### src/rtl/serial_shift_unit_pkg.sv
// Shared types and defaults for the serial shift/rotate unit.
// Imported by the interface, the step logic and the top.
package shift_pkg;

  localparam int WIDTH_D = 8;
  localparam int CNT_W_D = 3;

  typedef enum logic [1:0] {
    SHL = 2'd0,
    SHR = 2'd1,
    ROL = 2'd2,
    ROR = 2'd3
  } shift_fn_e;

  typedef enum logic [1:0] {
    IDLE  = 2'd0,
    SHIFT = 2'd1,
    DONE  = 2'd2
  } state_e;

endpackage

### src/rtl/serial_shift_unit_if.sv
// Request/result handshake bundle of the serial shift unit.
// master = controller/consumer side, slave = the unit.
interface serial_shift_unit_if
  import shift_pkg::*;
#(
  parameter int WIDTH = WIDTH_D,
  parameter int CNT_W = CNT_W_D
) ();

  logic             in_valid;
  logic             in_ready;
  shift_fn_e        fn;
  logic [CNT_W-1:0] shift_count;
  logic [WIDTH-1:0] data_in;
  logic             out_valid;
  logic             out_ready;
  logic [WIDTH-1:0] data_out;
  logic             carry_out;
  logic             zero_out;

  modport master (
    output in_valid, fn, shift_count, data_in, out_ready,
    input  in_ready, out_valid, data_out, carry_out, zero_out
  );

  modport slave (
    input  in_valid, fn, shift_count, data_in, out_ready,
    output in_ready, out_valid, data_out, carry_out, zero_out
  );

endinterface

### src/rtl/serial_shift_unit_step.sv
// One-position shift/rotate step, combinational.
// Rotates pass the carry through untouched (it is cleared at accept).
module shift_step
  import shift_pkg::*;
#(
  parameter int WIDTH = WIDTH_D
) (
  input  shift_fn_e        fn,
  input  logic [WIDTH-1:0] value,
  input  logic             carry_in,
  output logic [WIDTH-1:0] value_next,
  output logic             carry_next
);

  always_comb begin
    value_next = value;
    carry_next = carry_in;
    unique case (fn)
      SHL: begin
        value_next = {value[WIDTH-2:0], 1'b0};
        carry_next = value[WIDTH-1];
      end
      SHR: begin
        value_next = {1'b0, value[WIDTH-1:1]};
        carry_next = value[0];
      end
      ROL: value_next = {value[WIDTH-2:0], value[WIDTH-1]};
      ROR: value_next = {value[0], value[WIDTH-1:1]};
    endcase
  end

endmodule

### src/rtl/serial_shift_unit.sv
// Multi-cycle shift/rotate engine: one bit position per clock,
// valid/ready on both request and result sides.
module serial_shift_unit
  import shift_pkg::*;
#(
  parameter int WIDTH = WIDTH_D,
  parameter int CNT_W = CNT_W_D
) (
  input logic          clk,
  input logic          rst_n,
  serial_shift_unit_if.slave bus
);

  state_e           state;
  shift_fn_e        fn_q;
  logic [WIDTH-1:0] work;
  logic             carry;
  logic [CNT_W-1:0] cnt;
  logic [WIDTH-1:0] work_nxt;
  logic             carry_nxt;

  shift_step #(.WIDTH(WIDTH)) u_step (
    .fn         (fn_q),
    .value      (work),
    .carry_in   (carry),
    .value_next (work_nxt),
    .carry_next (carry_nxt)
  );

  assign bus.in_ready = (state == IDLE);

  always_ff @(posedge clk or negedge rst_n) begin
    if (!rst_n) begin
      state         <= IDLE;
      fn_q          <= SHL;
      work          <= '0;
      carry         <= 1'b0;
      cnt           <= '0;
      bus.out_valid <= 1'b0;
      bus.data_out  <= '0;
      bus.carry_out <= 1'b0;
      bus.zero_out  <= 1'b0;
    end else begin
      unique case (state)
        IDLE: begin
          if (bus.in_valid) begin
            work  <= bus.data_in;
            fn_q  <= bus.fn;
            cnt   <= bus.shift_count;
            carry <= 1'b0;
            // zero count publishes the operand directly
            if (bus.shift_count == '0) begin
              state         <= DONE;
              bus.out_valid <= 1'b1;
              bus.data_out  <= bus.data_in;
              bus.carry_out <= 1'b0;
              bus.zero_out  <= (bus.data_in == '0);
            end else begin
              state <= SHIFT;
            end
          end
        end
        SHIFT: begin
          work  <= work_nxt;
          carry <= carry_nxt;
          cnt   <= cnt - 1'b1;
          if (cnt == CNT_W'(1)) begin
            state         <= DONE;
            bus.out_valid <= 1'b1;
            bus.data_out  <= work_nxt;
            bus.carry_out <= carry_nxt;
            bus.zero_out  <= (work_nxt == '0);
          end
        end
        DONE: begin
          if (bus.out_ready) begin
            state         <= IDLE;
            bus.out_valid <= 1'b0;
          end
        end
        default: state <= IDLE;
      endcase
    end
  end

endmodule

### src/flat_wrapper.sv
// flat-port wrapper written by rule: the top's interface ports become plain ports
module serial_shift_unit_flat import shift_pkg::*;
#(
  parameter int WIDTH = WIDTH_D,
  parameter int CNT_W = CNT_W_D
)
  (clk, rst_n, bus_in_valid, bus_fn, bus_shift_count, bus_data_in, bus_out_ready, bus_in_ready, bus_out_valid, bus_data_out, bus_carry_out, bus_zero_out);
  serial_shift_unit_if #(.WIDTH(WIDTH), .CNT_W(CNT_W)) bus_i ();
  input logic clk;
  input logic rst_n;
  input wire logic [$bits(bus_i.in_valid)-1:0] bus_in_valid;
  input wire logic [$bits(bus_i.fn)-1:0] bus_fn;
  input wire logic [$bits(bus_i.shift_count)-1:0] bus_shift_count;
  input wire logic [$bits(bus_i.data_in)-1:0] bus_data_in;
  input wire logic [$bits(bus_i.out_ready)-1:0] bus_out_ready;
  output wire logic [$bits(bus_i.in_ready)-1:0] bus_in_ready;
  output wire logic [$bits(bus_i.out_valid)-1:0] bus_out_valid;
  output wire logic [$bits(bus_i.data_out)-1:0] bus_data_out;
  output wire logic [$bits(bus_i.carry_out)-1:0] bus_carry_out;
  output wire logic [$bits(bus_i.zero_out)-1:0] bus_zero_out;
  assign bus_i.in_valid = bus_in_valid;
  assign bus_i.fn = bus_fn;
  assign bus_i.shift_count = bus_shift_count;
  assign bus_i.data_in = bus_data_in;
  assign bus_i.out_ready = bus_out_ready;
  assign bus_in_ready = bus_i.in_ready;
  assign bus_out_valid = bus_i.out_valid;
  assign bus_data_out = bus_i.data_out;
  assign bus_carry_out = bus_i.carry_out;
  assign bus_zero_out = bus_i.zero_out;
  serial_shift_unit #(.WIDTH(WIDTH), .CNT_W(CNT_W)) u_core (.clk(clk), .rst_n(rst_n), .bus(bus_i));
endmodule
### config.mk
export PLATFORM = asap7
export DESIGN_NAME = serial_shift_unit_flat
export DESIGN_NICKNAME = d
export VERILOG_FILES = /design/src/rtl/serial_shift_unit_pkg.sv /design/src/rtl/serial_shift_unit_if.sv /design/src/rtl/serial_shift_unit_step.sv /design/src/rtl/serial_shift_unit.sv /design/src/flat_wrapper.sv
export SDC_FILE = /design/constraint.sdc
export NUM_CORES = 1
export LEC_CHECK = 0
export BUFFER_PORTS_ARGS = -buffer_cell BUFx2_ASAP7_75t_R
export CAP_MARGIN = 10
export CORE_MARGIN = 1
export CORE_UTILIZATION = 50
export CORNER = TC
export CTS_CLUSTER_DIAMETER = 5
export DETAILED_ROUTE_END_ITERATION = 10
export PLACE_DENSITY_LB_ADDON = 0.12
export SLEW_MARGIN = 5
export SYNTH_ARGS = -nofsm -noshare
export SYNTH_HDL_FRONTEND = slang
export SYNTH_HIERARCHICAL = 1
export SYNTH_MINIMUM_KEEP_SIZE = 0
export SYNTH_SLANG_ARGS = --single-unit
### constraint.sdc
# times in ps, capacitances in fF
create_clock -name clk -period 310 [get_ports clk]
set_clock_uncertainty 20 [all_clocks]
set_input_delay 46.5 -clock clk [delete_from_list [all_inputs] [get_ports clk]]
set_output_delay 46.5 -clock clk [all_outputs]
set_load 10 [all_outputs]
[Word level (Yosys, flattened, before mapping)]
Index checks and enable logic that the tools add are counted.
Cells by class
  add/subtract/negate cells: 1
  equal/unequal tests: 10
  multiplexer cells: 30
  reduce and logical (&&, ||, !) cells: 12
Operator list (count)
  two-way mux 8 bit: 4
  case mux 8 bit (2 select lines): 2
  case mux 8 bit (4 select lines): 1
  logical NOT 8 bit: 2
  two-way mux 1 bit: 11
  two-way mux 2 bit: 4
  case mux 1 bit (2 select lines): 4
  equality test 2 bit, second input constant: 3
  case mux 2 bit (3 select lines): 1
  case mux 3 bit (2 select lines): 1
  AND reduction 5 bit: 1
  equality test 2 x 1 -> 1 bit, second input constant: 2
  logical NOT 2 bit: 2
  inequality test 2 x 1 -> 1 bit, second input constant: 2
  inequality test 2 bit, second input constant: 2
  AND reduction 2 bit: 2
  AND reduction 4 bit: 1
  equality test 3 x 1 -> 1 bit, second input constant: 1
  logical NOT 3 bit: 1
  two-way mux 3 bit: 1
  case mux 1 bit (3 select lines): 1
  AND reduction 3 bit: 1
  nonzero test 3 bit: 1
  subtractor 3 x 1 -> 3 bit, second input constant: 1
  nonzero test 2 bit: 1
Storage, ports and cells
  bits in registers: 27
  output and inout bits: 12
  word-level logic and storage cells: 62

[Depth between registers and ports, before layout]
Gate-level depths: netlist of run 1.
  depth after elaboration: 5
  mapped depth: 9
  gate-level depth less buffers: 8

[Cells and area by module]
Netlist of run 1, hierarchy kept.
By module, submodules not included
  serial_shift_unit: times used 1, cells an instance 154, area each 21.185 um^2
  shift_step: times used 1, cells an instance 23, area each 2.114 um^2

[Least setup slack after synthesis of run 1]
Ideal clock, no wire load.
  path kind: flip-flop to flip-flop
  from: register u_core.fn_q[0]
  to: register, netlist name u_core/bus.zero_out
  library setup time: 18.8 ps
  data arrival time: 242.2 ps
  path slack: 29.0 ps
  stages on the path, launching flop included: 10
  buffers on the path: 1
  clock period less this slack: 281.0 ps
  cell sequence: DFFASRHQNx1 > INVx1 > BUFx6f > INVx5 > AND3x1 > AO21x1 > OR4x1 > OR3x1 > OAI21x1 > OA21x2
On the way
  word-level cells in the longest chain between the ends: 5
RTL lines
  start, declared: line serial_shift_unit.sv:15  | shift_fn_e fn_q;
  start signal, assigned: line serial_shift_unit.sv:48  | fn_q <= bus.fn;
  equality test 2 bit (tied with other cells): line serial_shift_unit_step.sv:18  | unique case (fn)
  case mux 8 bit (4 select lines) (*): line serial_shift_unit_step.sv:18
  via u_core.work_nxt[0]: line serial_shift_unit.sv:19  | logic [WIDTH-1:0] work_nxt;
  logical NOT 8 bit (*): line serial_shift_unit.sv:72  | bus.zero_out <= (work_nxt == '0);
  two-way mux 1 bit (*): line serial_shift_unit.sv:67  | if (cnt == CNT_W'(1)) begin
  case mux 1 bit (2 select lines) (*): line serial_shift_unit.sv:44  | unique case (state)
Mark *: on every way through the listed nets, which the timed path passes. The rest lies on a longest branch. The select of a mux whose other input is x is not followed.
A chain may end at the register's enable or synchronous reset.

[Final worst setup path of run 1]
  from: register u_core.fn_q[0]
  to: register, netlist name u_core/bus.zero_out
On the way
  word-level cells in the longest chain between the ends: 5
RTL lines (line)
  equality test 2 bit (tied with other cells): serial_shift_unit_step.sv:18
  case mux 8 bit (4 select lines) (*): serial_shift_unit_step.sv:18
  via u_core.work_nxt[0]: serial_shift_unit.sv:19
  logical NOT 8 bit (*): serial_shift_unit.sv:72
  two-way mux 1 bit (*): serial_shift_unit.sv:67
  case mux 1 bit (2 select lines) (*): serial_shift_unit.sv:44
Marks and branches as above.

==> results of run 1 <==
-- cell type report --
class	instances	area (um^2)	share of cell area, %
repair buffers	39	2.95	10.5
tie cells	27	1.18	4.21
well taps	48	1.40	4.99
multi-input cells	110	10.5	37.5
clock buffers	4	0.292	1.04
flip-flops and latches	27	10.2	36.5
inverters	31	1.46	5.20
-- Yosys cell counts (2+ instances only) --
library cell,number
NAND2x1,20
BUFx2,2
AND2x2,9
AO22x1,2
OAI21x1,3
INVx1,29
DFFASRHQNx1,27
AO21x1,25
BUFx6f,3
AND3x1,16
OR3x1,3
NOR2x1,2
OA21x2,18
OR4x1,3
AND2x4,3
-- metal layers --
layer  part of all wire, %  GRT usage [%]  wire [um]  vias up
M1                       -              -          -      673
M2                      37           15.4        163      970
M3                      51           14.3        223       95
M4                     6.6           1.76         29       22
M5                     4.8           3.06         21        0
M6                       0              0          0        0
M7                       0              0          0        -
-- critical path, stage by stage (launching register included) --
cell and delay [ps]:
DFFASRHQNx1 73, INVx2 31, INVx5 17, AND3x1 19
AO21x1 26, OR4x1 37, OR3x1 33, OAI21x1 9
OA21x2 22
-- registers in the layout, summed over array words and instances, names as in the netlist --
signal,flops
u_core/carry,1
u_core/bus.data_out,8
u_core/state,2
u_core/fn_q,2
u_core/work,8
u_core/cnt,3
u_core/bus.out_valid,1
u_core/bus.carry_out,1
u_core/bus.zero_out,1
-- logic make-up after synthesis --
logic type             count (synthesis)
other                                  1
AO/OA/AOI/OAI                         52
flip-flops                            27
AND/OR/NAND/NOR                       58
buffers and inverters                 39
-- cells in the final DEF, fill, tap and decap left out, drive strengths merged --
cell type	n
BUF	43
INV	31
DFFASRHQN	27
TIEHI	27
AO21	26
NAND2	20
OA21	18
AND3	16
AND2	12
OR3	4
OAI21	3
OR4	3
AO22	2
NOR2	2
AO221	1
OR5	1
AO32	1
OA22	1
-- path summary, 6_finish.rpt --
path / start / to / slack [ps] / depth (start not counted)
min in group clk: bus_fn[1] / u_core/fn_q[1] / 4 / 3
worst min register to register: u_core/bus.out_valid / u_core/bus.out_valid / 34 / 1
worst max register to register: u_core/fn_q[0] / u_core/bus.zero_out / 9 / 8
max in group asynchronous: rst_n / u_core/bus.out_valid / 235 / 2
worst max-delay path: u_core/fn_q[0] / u_core/bus.zero_out / 9 / 8
worst min-delay path: rst_n / u_core/work[1] / -2 / 2
-- repair_timing --
action	4_1_cts	5_1_grt
gates resized for setup	1	0
hold endpoints to repair	30	0
endpoints found under the setup margin	1	0
hold buffers	4	0
-- power breakdown --
group          total [mW]  internal (mW)  switching [mW]
clock              0.0436         0.0132          0.0303
combinational       0.479          0.208           0.271
sequential          0.224          0.182          0.0419
total               0.746          0.403           0.343
==> results.ini, run 1 <==
[outcome]
status = complete, but fails checks
failed_checks = hold timing

[timing]
hold-worst-slack_ps = -1.87
tns_ps = 0
finalHoldViolCount = 5
tightest_slew_ps = 126
setup_slack_ps = 9.16
final.min_clock_period_ps = 301
finalCritPeriodShare_pct = 97.0
drv_slew = 0
setup_viol = 0
max_freq_mhz = 3320
relSlewSlack_pct = 60.5
rsz0062_at_grt = false

[setup_path]
cp-end-kind = flop
path_class = flop to flop
worst_setup_path_start_kind = flop
path_max_fanout = 10
worstPathArrival_ps = 318
worstPathRequired_ps = 328

[logic_synthesis]
yosys.area_share.adder_pct = 0
synth_comb_area_leader = simple AND/OR/NAND/NOR gates
synth-simple-area-share_pct = 23.0
synth_cells = 177
synth_area_leaders = DFFASRHQNx1 44%, AO21x1 9.4%, OA21x2 7.9%
synth_xor_area_share_pct = 0
synth_cell_types = 27
synthFlopType = DFFASRHQNx1
synth_seq_area_share_pct = 43.9
synthDominantCellAreaShare_pct = 43.9
synth-seq-cells = 27
synthArstFlopShare_pct = 100
synth.largest_area_cell = DFFASRHQNx1
synth_compound_area_share_pct = 22.2
yosys_warnings = 34
synth_area_um2 = 23.3
avgSynthCellArea_um2 = 0.132

[cts]
worstSkewPairLatency_ps = 51
numCtsBuffers = 3
clock_sinks = 27
htreeDepth = 1
cts.clk_slew.worst_paths_ps = 46
cts_tree = done
cts_root_buf = BUFx2
ctsLongestPathBuffers = 2
cts_setup_buffers = 0

[placement]
pre_cts_ws_ps = -0.376
numPortBuffers = 28
dp_hpwl_um = 331
post_dp_cell_area_um2 = 27.4
gp_congestion = 0.499
dp_cells = 278

[power_and_ir_drop]
total_power_mw = 0.746
power_density_nw_per_um2 = 26600
p_leak_nw = 18.1
vdd_drop_max_v = 0.00413

[cells_and_area]
n_fill_cell = 259
postLayoutCellArea_um2 = 28.0
fin_nets = 256
drive_above_1_share_pct = 33.6
antenna_cells = 0
syn2layout_area_growth_pct = 20.3
instances_no_fill = 286
fin_util_pct = 64.1

[floorplanning]
dieArea_um2 = 77.9
die_h_um = 8.83
dieWidth_um = 8.83
io_pins = 29
rows = 24
start_util_pct = 53.3
coreArea_um2 = 43.7

[drt]
ant_nets = 0
drt-initial-drc-count = 17
post_drt_wl_per_cell_um = 1.53
route.vias.total = 1760
vias_per_cell = 6.15
drc = 0
first_pass_iters = 3
wl_um = 437

[global_route]
grt_overflow = 0
grt_pass1_wl_um = 713
grt_use_total_pct = 7.08
grt_max_degree = 28
grt_pass1_vias = 1599

[hold_path]
min_path_type = input port to async pin

[run]
max_cap_violations = 0

Power figures use the tool's default switching activity.
==> run 2: changes to the inputs <==
CORE_MARGIN = 1.5   (was 1)
==> run 2 against run 1 <==
The run now ends clean. Via count is 2.2% lower. Critical path depth is the same. Sequential power shrank 3%. Non-clock buffer count down 2. First-iteration DRC count is 12% lower. Critical endpoint unchanged. Largest power group unchanged. Highest routed layer unchanged.
==> results.ini, run 2 (synthesized netlist as in run 1, its figures left out) <==
[timing]
finalCritPeriodShare_pct = 95.3  ; was 97.0%
drv_slew = 0  ; unchanged
finalHoldViolCount = 0  ; was 5
tightest_slew_ps = 116  ; was 126 ps
rsz0062_at_grt = false  ; unchanged
relSlewSlack_pct = 63.7  ; was 60.5%
setup_slack_ps = 14.5  ; was 9.16 ps
setup_viol = 0  ; unchanged
final.min_clock_period_ps = 296  ; was 301 ps
max_freq_mhz = 3380  ; was 3320 MHz
tns_ps = 0  ; unchanged
hold-worst-slack_ps = 0.692  ; was -1.87 ps

[setup_path]
worstPathRequired_ps = 326  ; was 328 ps
cp-end-kind = flop  ; unchanged
path_max_fanout = 10  ; unchanged
worstReg2RegStart = u_core/fn_q[0]  ; unchanged
worst_setup_path_start_kind = flop  ; unchanged
worstPathArrival_ps = 311  ; was 318 ps
reg2reg_setup_slack_ps = 14  ; was 9 ps
path_class = flop to flop  ; unchanged
crit_start = u_core/fn_q[0]  ; unchanged
r2r_cells = 8  ; unchanged

[placement]
numPortBuffers = 28  ; unchanged
dp_hpwl_um = 328  ; was 331 um
dp_cells = 275  ; was 278
pre_cts_ws_ps = 3.56  ; was -0.376 ps
post_dp_cell_area_um2 = 27.2  ; was 27.4 um^2
gp_congestion = 0.525  ; was 0.499

[hold_path]
min_path_type = input port to async pin  ; unchanged

[cts]
ctsLongestPathBuffers = 2  ; unchanged
clock_sinks = 27  ; unchanged
cts_tree = done  ; unchanged
cts.clk_slew.worst_paths_ps = 45  ; was 46 ps
htreeDepth = 1  ; unchanged
worstSkewPairLatency_ps = 51  ; about the same
numCtsBuffers = 3  ; unchanged
cts_root_buf = BUFx2  ; unchanged

[power_and_ir_drop]
total_power_mw = 0.736  ; was 0.746 mW
vdd_drop_max_v = 0.00419  ; was 0.00413 V
p_leak_nw = 18.0  ; was 18.1 nW
power_density_nw_per_um2 = 26400  ; was 26,600 nW/um^2

[drt]
vias_per_cell = 6.06  ; was 6.15
first_pass_iters = 2  ; was 3
ant_nets = 0  ; unchanged
route.vias.total = 1722  ; was 1,760
wl_m2_um = 160  ; was 163 um
post_drt_wl_per_cell_um = 1.48  ; was 1.53 um
drt-initial-drc-count = 15  ; was 17
route.m4.wl_um = 34  ; was 29 um
wl_um = 421  ; was 437 um
drc = 0  ; unchanged
dr_wl_m3_um = 200  ; was 223 um

[global_route]
grt_use_total_pct = 5.39  ; was 7.08%
grt_pass1_wl_um = 694  ; was 713 um
grt_pass1_vias = 1571  ; was 1,599
grt_max_degree = 28  ; unchanged
grt_overflow = 0  ; unchanged

[floorplanning]
dieArea_um2 = 96.6  ; was 77.9 um^2
io_pins = 29  ; unchanged
coreArea_um2 = 44.1  ; was 43.7 um^2
dieWidth_um = 9.83  ; was 8.83 um
die_h_um = 9.83  ; was 8.83 um
start_util_pct = 52.8  ; was 53.3%
rows = 24  ; unchanged

[cells_and_area]
postLayoutCellArea_um2 = 27.9  ; was 28.0 um^2
drive_above_1_share_pct = 33.1  ; was 33.6%
fin_nets = 254  ; was 256
fin_util_pct = 63.3  ; was 64.1%
final_cell_mix = 36 x BUFx2, 28 x INVx1, 27 x DFFASRHQNx1, 27 x TIEHIx1, 25 x AO21x1  ; unchanged
antenna_cells = 0  ; unchanged
biggestRegsByFlops = u_core/bus.data_out (8), u_core/work (8), u_core/cnt (3)  ; unchanged
final_common_cell = BUFx2  ; unchanged
syn2layout_area_growth_pct = 19.8  ; was 20.3%
instances_no_fill = 284  ; was 286
n_fill_cell = 267  ; was 259

[run]
max_cap_violations = 0  ; unchanged

[outcome]
status = completed  ; was complete, but fails checks

-- run 2: report_power, final --
group | switching [mW] | internal, mW | leakage [nW]
clock network | 0.0289 | 0.0132 | 0.273
registers | 0.0352 | 0.182 | 4.91
logic | 0.272 | 0.205 | 12.8
-- run 2: layer usage --
layer | GRT usage, % | up-vias | part of all wire (%)
M4 | 1.32 | 22 | 8.1
M5 | 2.31 | 0 | 5.9
M7 | 0 | - | 0
M3 | 10.5 | 118 | 48
M2 | 12.1 | 913 | 38
M6 | 0 | 0 | 0
M1 | - | 669 | -
-- run 2: worst paths after layout --
check / to
hold reg to reg: u_core/bus.out_valid
min in group clk: u_core/fn_q[0]
setup reg to reg: u_core/bus.zero_out
setup / recovery: u_core/bus.zero_out
hold / removal: u_core/work[6]
max in group asynchronous: u_core/state[0]
-- run 2: final cells by class --
| cell class | instances | area (um^2) | area share (%) |
|---|---|---|---|
| Multi-Input combinational cell | 110 | 10.5 | 37.7 |
| Inverter | 31 | 1.46 | 5.22 |
| Clock buffer | 4 | 0.292 | 1.04 |
| Tie cell | 27 | 1.18 | 4.23 |
| Timing Repair Buffer | 37 | 2.83 | 10.1 |
| Tap cell | 48 | 1.40 | 5.01 |
| Sequential cell | 27 | 10.2 | 36.7 |
-- run 2: repair_timing --
action,4_1_cts,5_1_grt
gates resized for setup,1,0
endpoints found under the setup margin,1,4
setup buffers,0,1
hold buffers,4,0
endpoints found under the hold margin,30,0
-- run 2: critical path: stages, from the launching register on --
cell,delay (ps)
DFFASRHQNx1,72
INVx2,30
INVx5,16
AND3x1,18
AO21x1,25
OR4x1,36
OR3x1,32
OAI21x1,9
OA21x2,22
==> run 3: changes to the inputs <==
ABC_AREA = 1   (was not set)
==> run 3 against run 2 <==
Clock power increased by 5%. Global-route usage increased by 0.46 points. Cell count increased by 16%. Via count increased by 8.2%. Critical endpoint is now bus_in_ready. Largest power group unchanged.
==> results.ini, run 3 <==
[floorplanning]
dieArea_um2 = 109  ; was 96.6 um^2
start_util_pct = 51.2  ; was 52.8%
io_pins = 29  ; unchanged
rows = 27  ; was 24
coreArea_um2 = 53.9  ; was 44.1 um^2
dieWidth_um = 10.4  ; was 9.83 um
die_h_um = 10.4  ; was 9.83 um

[timing]
tns_ps = 0  ; unchanged
setup_viol = 0  ; unchanged
finalCritPeriodShare_pct = 95.9  ; was 95.3%
tightest_slew_ps = 124  ; was 116 ps
max_freq_mhz = 3370  ; was 3380 MHz
final.min_clock_period_ps = 297  ; was 296 ps
drv_slew = 0  ; unchanged
setup_slack_ps = 12.8  ; was 14.5 ps
rsz0062_at_grt = false  ; unchanged
relSlewSlack_pct = 61.4  ; was 63.7%
finalHoldViolCount = 0  ; unchanged

[drt]
route.vias.total = 1864  ; was 1,722
vias_per_cell = 5.65  ; was 6.06
drc = 0  ; unchanged
route.m4.wl_um = 33  ; was 34 um
dr.max_layer_used = M5  ; unchanged
dr_wl_m3_um = 260  ; was 200 um
drt-initial-drc-count = 27  ; was 15
first_pass_iters = 2  ; unchanged
wl_m2_um = 189  ; was 160 um
wl_um = 499  ; was 421 um
post_drt_wl_per_cell_um = 1.51  ; was 1.48 um
ant_nets = 0  ; unchanged

[outcome]
status = completed  ; unchanged

[cts]
htreeDepth = 1  ; unchanged
cts_tree = done  ; unchanged
worstSkewPairLatency_ps = 51  ; about the same
ctsLongestPathBuffers = 2  ; unchanged
numCtsBuffers = 3  ; unchanged
cts_root_buf = BUFx2  ; unchanged
cts.clk_slew.worst_paths_ps = 44  ; was 45 ps
clock_sinks = 27  ; unchanged

[logic_synthesis]
avgSynthCellArea_um2 = 0.129  ; was 0.132 um^2
synth_cells = 215  ; was 177
synth_area_leaders = DFFASRHQNx1 37%, NAND2x1 12%, AO21x1 7.9%  ; was DFFASRHQNx1 44%, AO21x1 9.4%, OA21x2 7.9%
synth_commonest_cells = 39 x NAND2x1, 33 x INVx1, 27 x DFFASRHQNx1  ; was 29 x INVx1, 27 x DFFASRHQNx1, 25 x AO21x1
synth_area_um2 = 27.6  ; was 23.3 um^2
synthDominantCellAreaShare_pct = 37.0  ; was 43.9%
synthFlopType = DFFASRHQNx1  ; unchanged
synth_seq_area_share_pct = 37.0  ; was 43.9%
synthArstFlopShare_pct = 100  ; unchanged
yosys_warnings = 34  ; unchanged
synth_cell_types = 27  ; unchanged
synth.largest_area_cell = DFFASRHQNx1  ; unchanged
synth_most_common_cell = NAND2x1  ; was INVx1
synth-seq-cells = 27  ; unchanged

[setup_path]
reg2reg_setup_slack_ps = 30  ; was 14 ps
critical_path.most_common_cell = BUFx3
worst-path-buf-inv = 2  ; unchanged
critical_path.cell_chain = BUFx3 -> AND2x4 -> BUFx3  ; was INVx2 -> INVx5 -> AND3x1 -> AO21x1 -> OR4x1 -> OR3x1 -> OAI21x1 -> OA21x2
crit_start = u_core/state[0]  ; was u_core/fn_q[0]
worstReg2RegStart = u_core/fn_q[0]  ; unchanged
cp-end-kind = output port  ; was flop
worstPathArrival_ps = 231  ; was 311 ps
path_class = flop to output port  ; was flop to flop
cp_slowest_cell = DFFASRHQNx1  ; unchanged
worst_setup_path_start_kind = flop  ; unchanged
cp-endpoint = bus_in_ready  ; was u_core/bus.zero_out
worstPathRequired_ps = 244  ; was 326 ps
slowest_delay_ps = 85  ; was 72 ps
r2r_cells = 8  ; unchanged
r2r-end = u_core/bus.zero_out  ; unchanged
path_max_fanout = 7  ; was 10
crit_cells = 3  ; was 8
cp_top_family = flip-flops  ; was simple AND/OR/NAND/NOR gates

[power_and_ir_drop]
power_density_nw_per_um2 = 24500  ; was 26,400 nW/um^2
p_leak_nw = 20.8  ; was 18.0 nW
total_power_mw = 0.798  ; was 0.736 mW
vdd_drop_max_v = 0.00435  ; was 0.00419 V

[placement]
dp_hpwl_um = 395  ; was 328 um
gp_congestion = 0.529  ; was 0.525
numPortBuffers = 28  ; unchanged
pre_cts_ws_ps = 31.9  ; was 3.56 ps
post_dp_cell_area_um2 = 31.8  ; was 27.2 um^2

[global_route]
grt_use_total_pct = 5.85  ; was 5.39%
grt_pass1_vias = 1814  ; was 1,571
grt_max_degree = 28  ; unchanged
grt_pass1_wl_um = 833  ; was 694 um
grt_overflow = 0  ; unchanged

[run]
max_cap_violations = 0  ; unchanged

[cells_and_area]
seq_area_um2 = 10.2  ; unchanged
final_common_cell = NAND2x1  ; was BUFx2
biggestRegsByFlops = u_core/bus.data_out (8), u_core/work (8), u_core/cnt (3)  ; unchanged
drive_above_1_share_pct = 30.1  ; was 33.1%
fin_util_pct = 60.4  ; was 63.3%
fin_nets = 294  ; was 254
n_fill_cell = 325  ; was 267
antenna_cells = 0  ; unchanged
postLayoutCellArea_um2 = 32.6  ; was 27.9 um^2
final_cell_mix = 39 x NAND2x1, 35 x BUFx2, 33 x INVx1  ; was 36 x BUFx2, 28 x INVx1, 27 x DFFASRHQNx1, 27 x TIEHIx1, 25 x AO21x1
syn2layout_area_growth_pct = 18.0  ; was 19.8%
multiInputGateArea_um2 = 14.4  ; was 10.5 um^2

[hold_path]
min_path_type = input port to async pin  ; unchanged

[run 3: cell types whose count changed in the layout (fill, tap and decap cells not counted), sizes merged, moves of 4 or more]
cell / previous run / this run
OA21: 18 / 0
INV: 31 / 36
AND2: 12 / 18
AND3: 16 / 5
BUF: 41 / 45
AO21: 26 / 32
NAND2: 20 / 45
AOI21: 0 / 5
NAND3: 0 / 10
NOR2: 2 / 12
[run 3: cell families (layout without fill, tap and decap cells)]
family / after synthesis / count (layout) / synth area share (%)
simple gates: 94 / 94 / 34.6
xor+xnor: 1 / 1 / 0.580
compound gates: 46 / 46 / 16.8
flops: 27 / 27 / 37.0
buf+inv: 46 / 81 / 10.8
other cells: 1 / 27 / 0.158
[run 3: worst reg2reg max path: cells and delay by family (launching register included)]
family / cells / stage delay, ps
compound gates: 2 / 49
buf+inv: 2 / 76
flops: 1 / 63
simple gates: 4 / 56
[run 3: routing by layer]
| metal | vias to the layer above | track usage (%) |
|---|---|---|
| M5 | 0 | 1.79 |
| M3 | 78 | 12.4 |
| M1 | 760 | - |
| M2 | 1008 | 12.4 |
| M6 | 0 | 0 |
| M7 | - | 0 |
| M4 | 18 | 1.69 |
[run 3: repair_timing]
item / 4_1_cts / 5_1_grt
setup buffers: 0 / 2
hold buffers: 4 / 0
gates resized for setup: 0 / 1
setup endpoints to repair: 0 / 1
hold endpoints to repair: 30 / 0
[run 3: how the worst min path moves through the flow]
stage | from | to | slack (ps) | depth (start not counted)
final | rst_n | u_core/work[5] | 3 | 2
after global routing | bus_in_valid | u_core/fn_q[1] | 2 | 3
after detailed placement | u_core/cnt[1] | u_core/cnt[1] | 44 | 1
after global placement | u_core/cnt[1] | u_core/cnt[1] | 44 | 1
after floorplan | rst_n | u_core/bus.carry_out | 5 | 0
after CTS | bus_in_valid | u_core/fn_q[0] | 2 | 3
[run 3: stage by stage]
| stage | hold slack [ps] | std cells |
|---|---|---|
| after global placement | 44.1 | 320 |
| after global routing | 2.03 | 330 |
| after CTS | 2.10 | 328 |
| final | 3.16 | 330 |
| after floorplan | 5.34 | 241 |
| after detailed placement | 44.2 | 320 |
[run 3: cell type report]
class,count,area share (%)
clock buffer,4,0.894
inverter,36,5.19
multi-input combinational,141,44.1
sequential,27,31.4
tap,54,4.83
tie,27,3.62
timing repair buffer,41,9.97
[run 3: power breakdown]
part           switching (mW)  leakage (nW)  internal, mW  total (mW)
logic                   0.353          16.0         0.208       0.561
clock network          0.0307         0.273        0.0133      0.0440
registers              0.0260          4.56         0.167       0.193
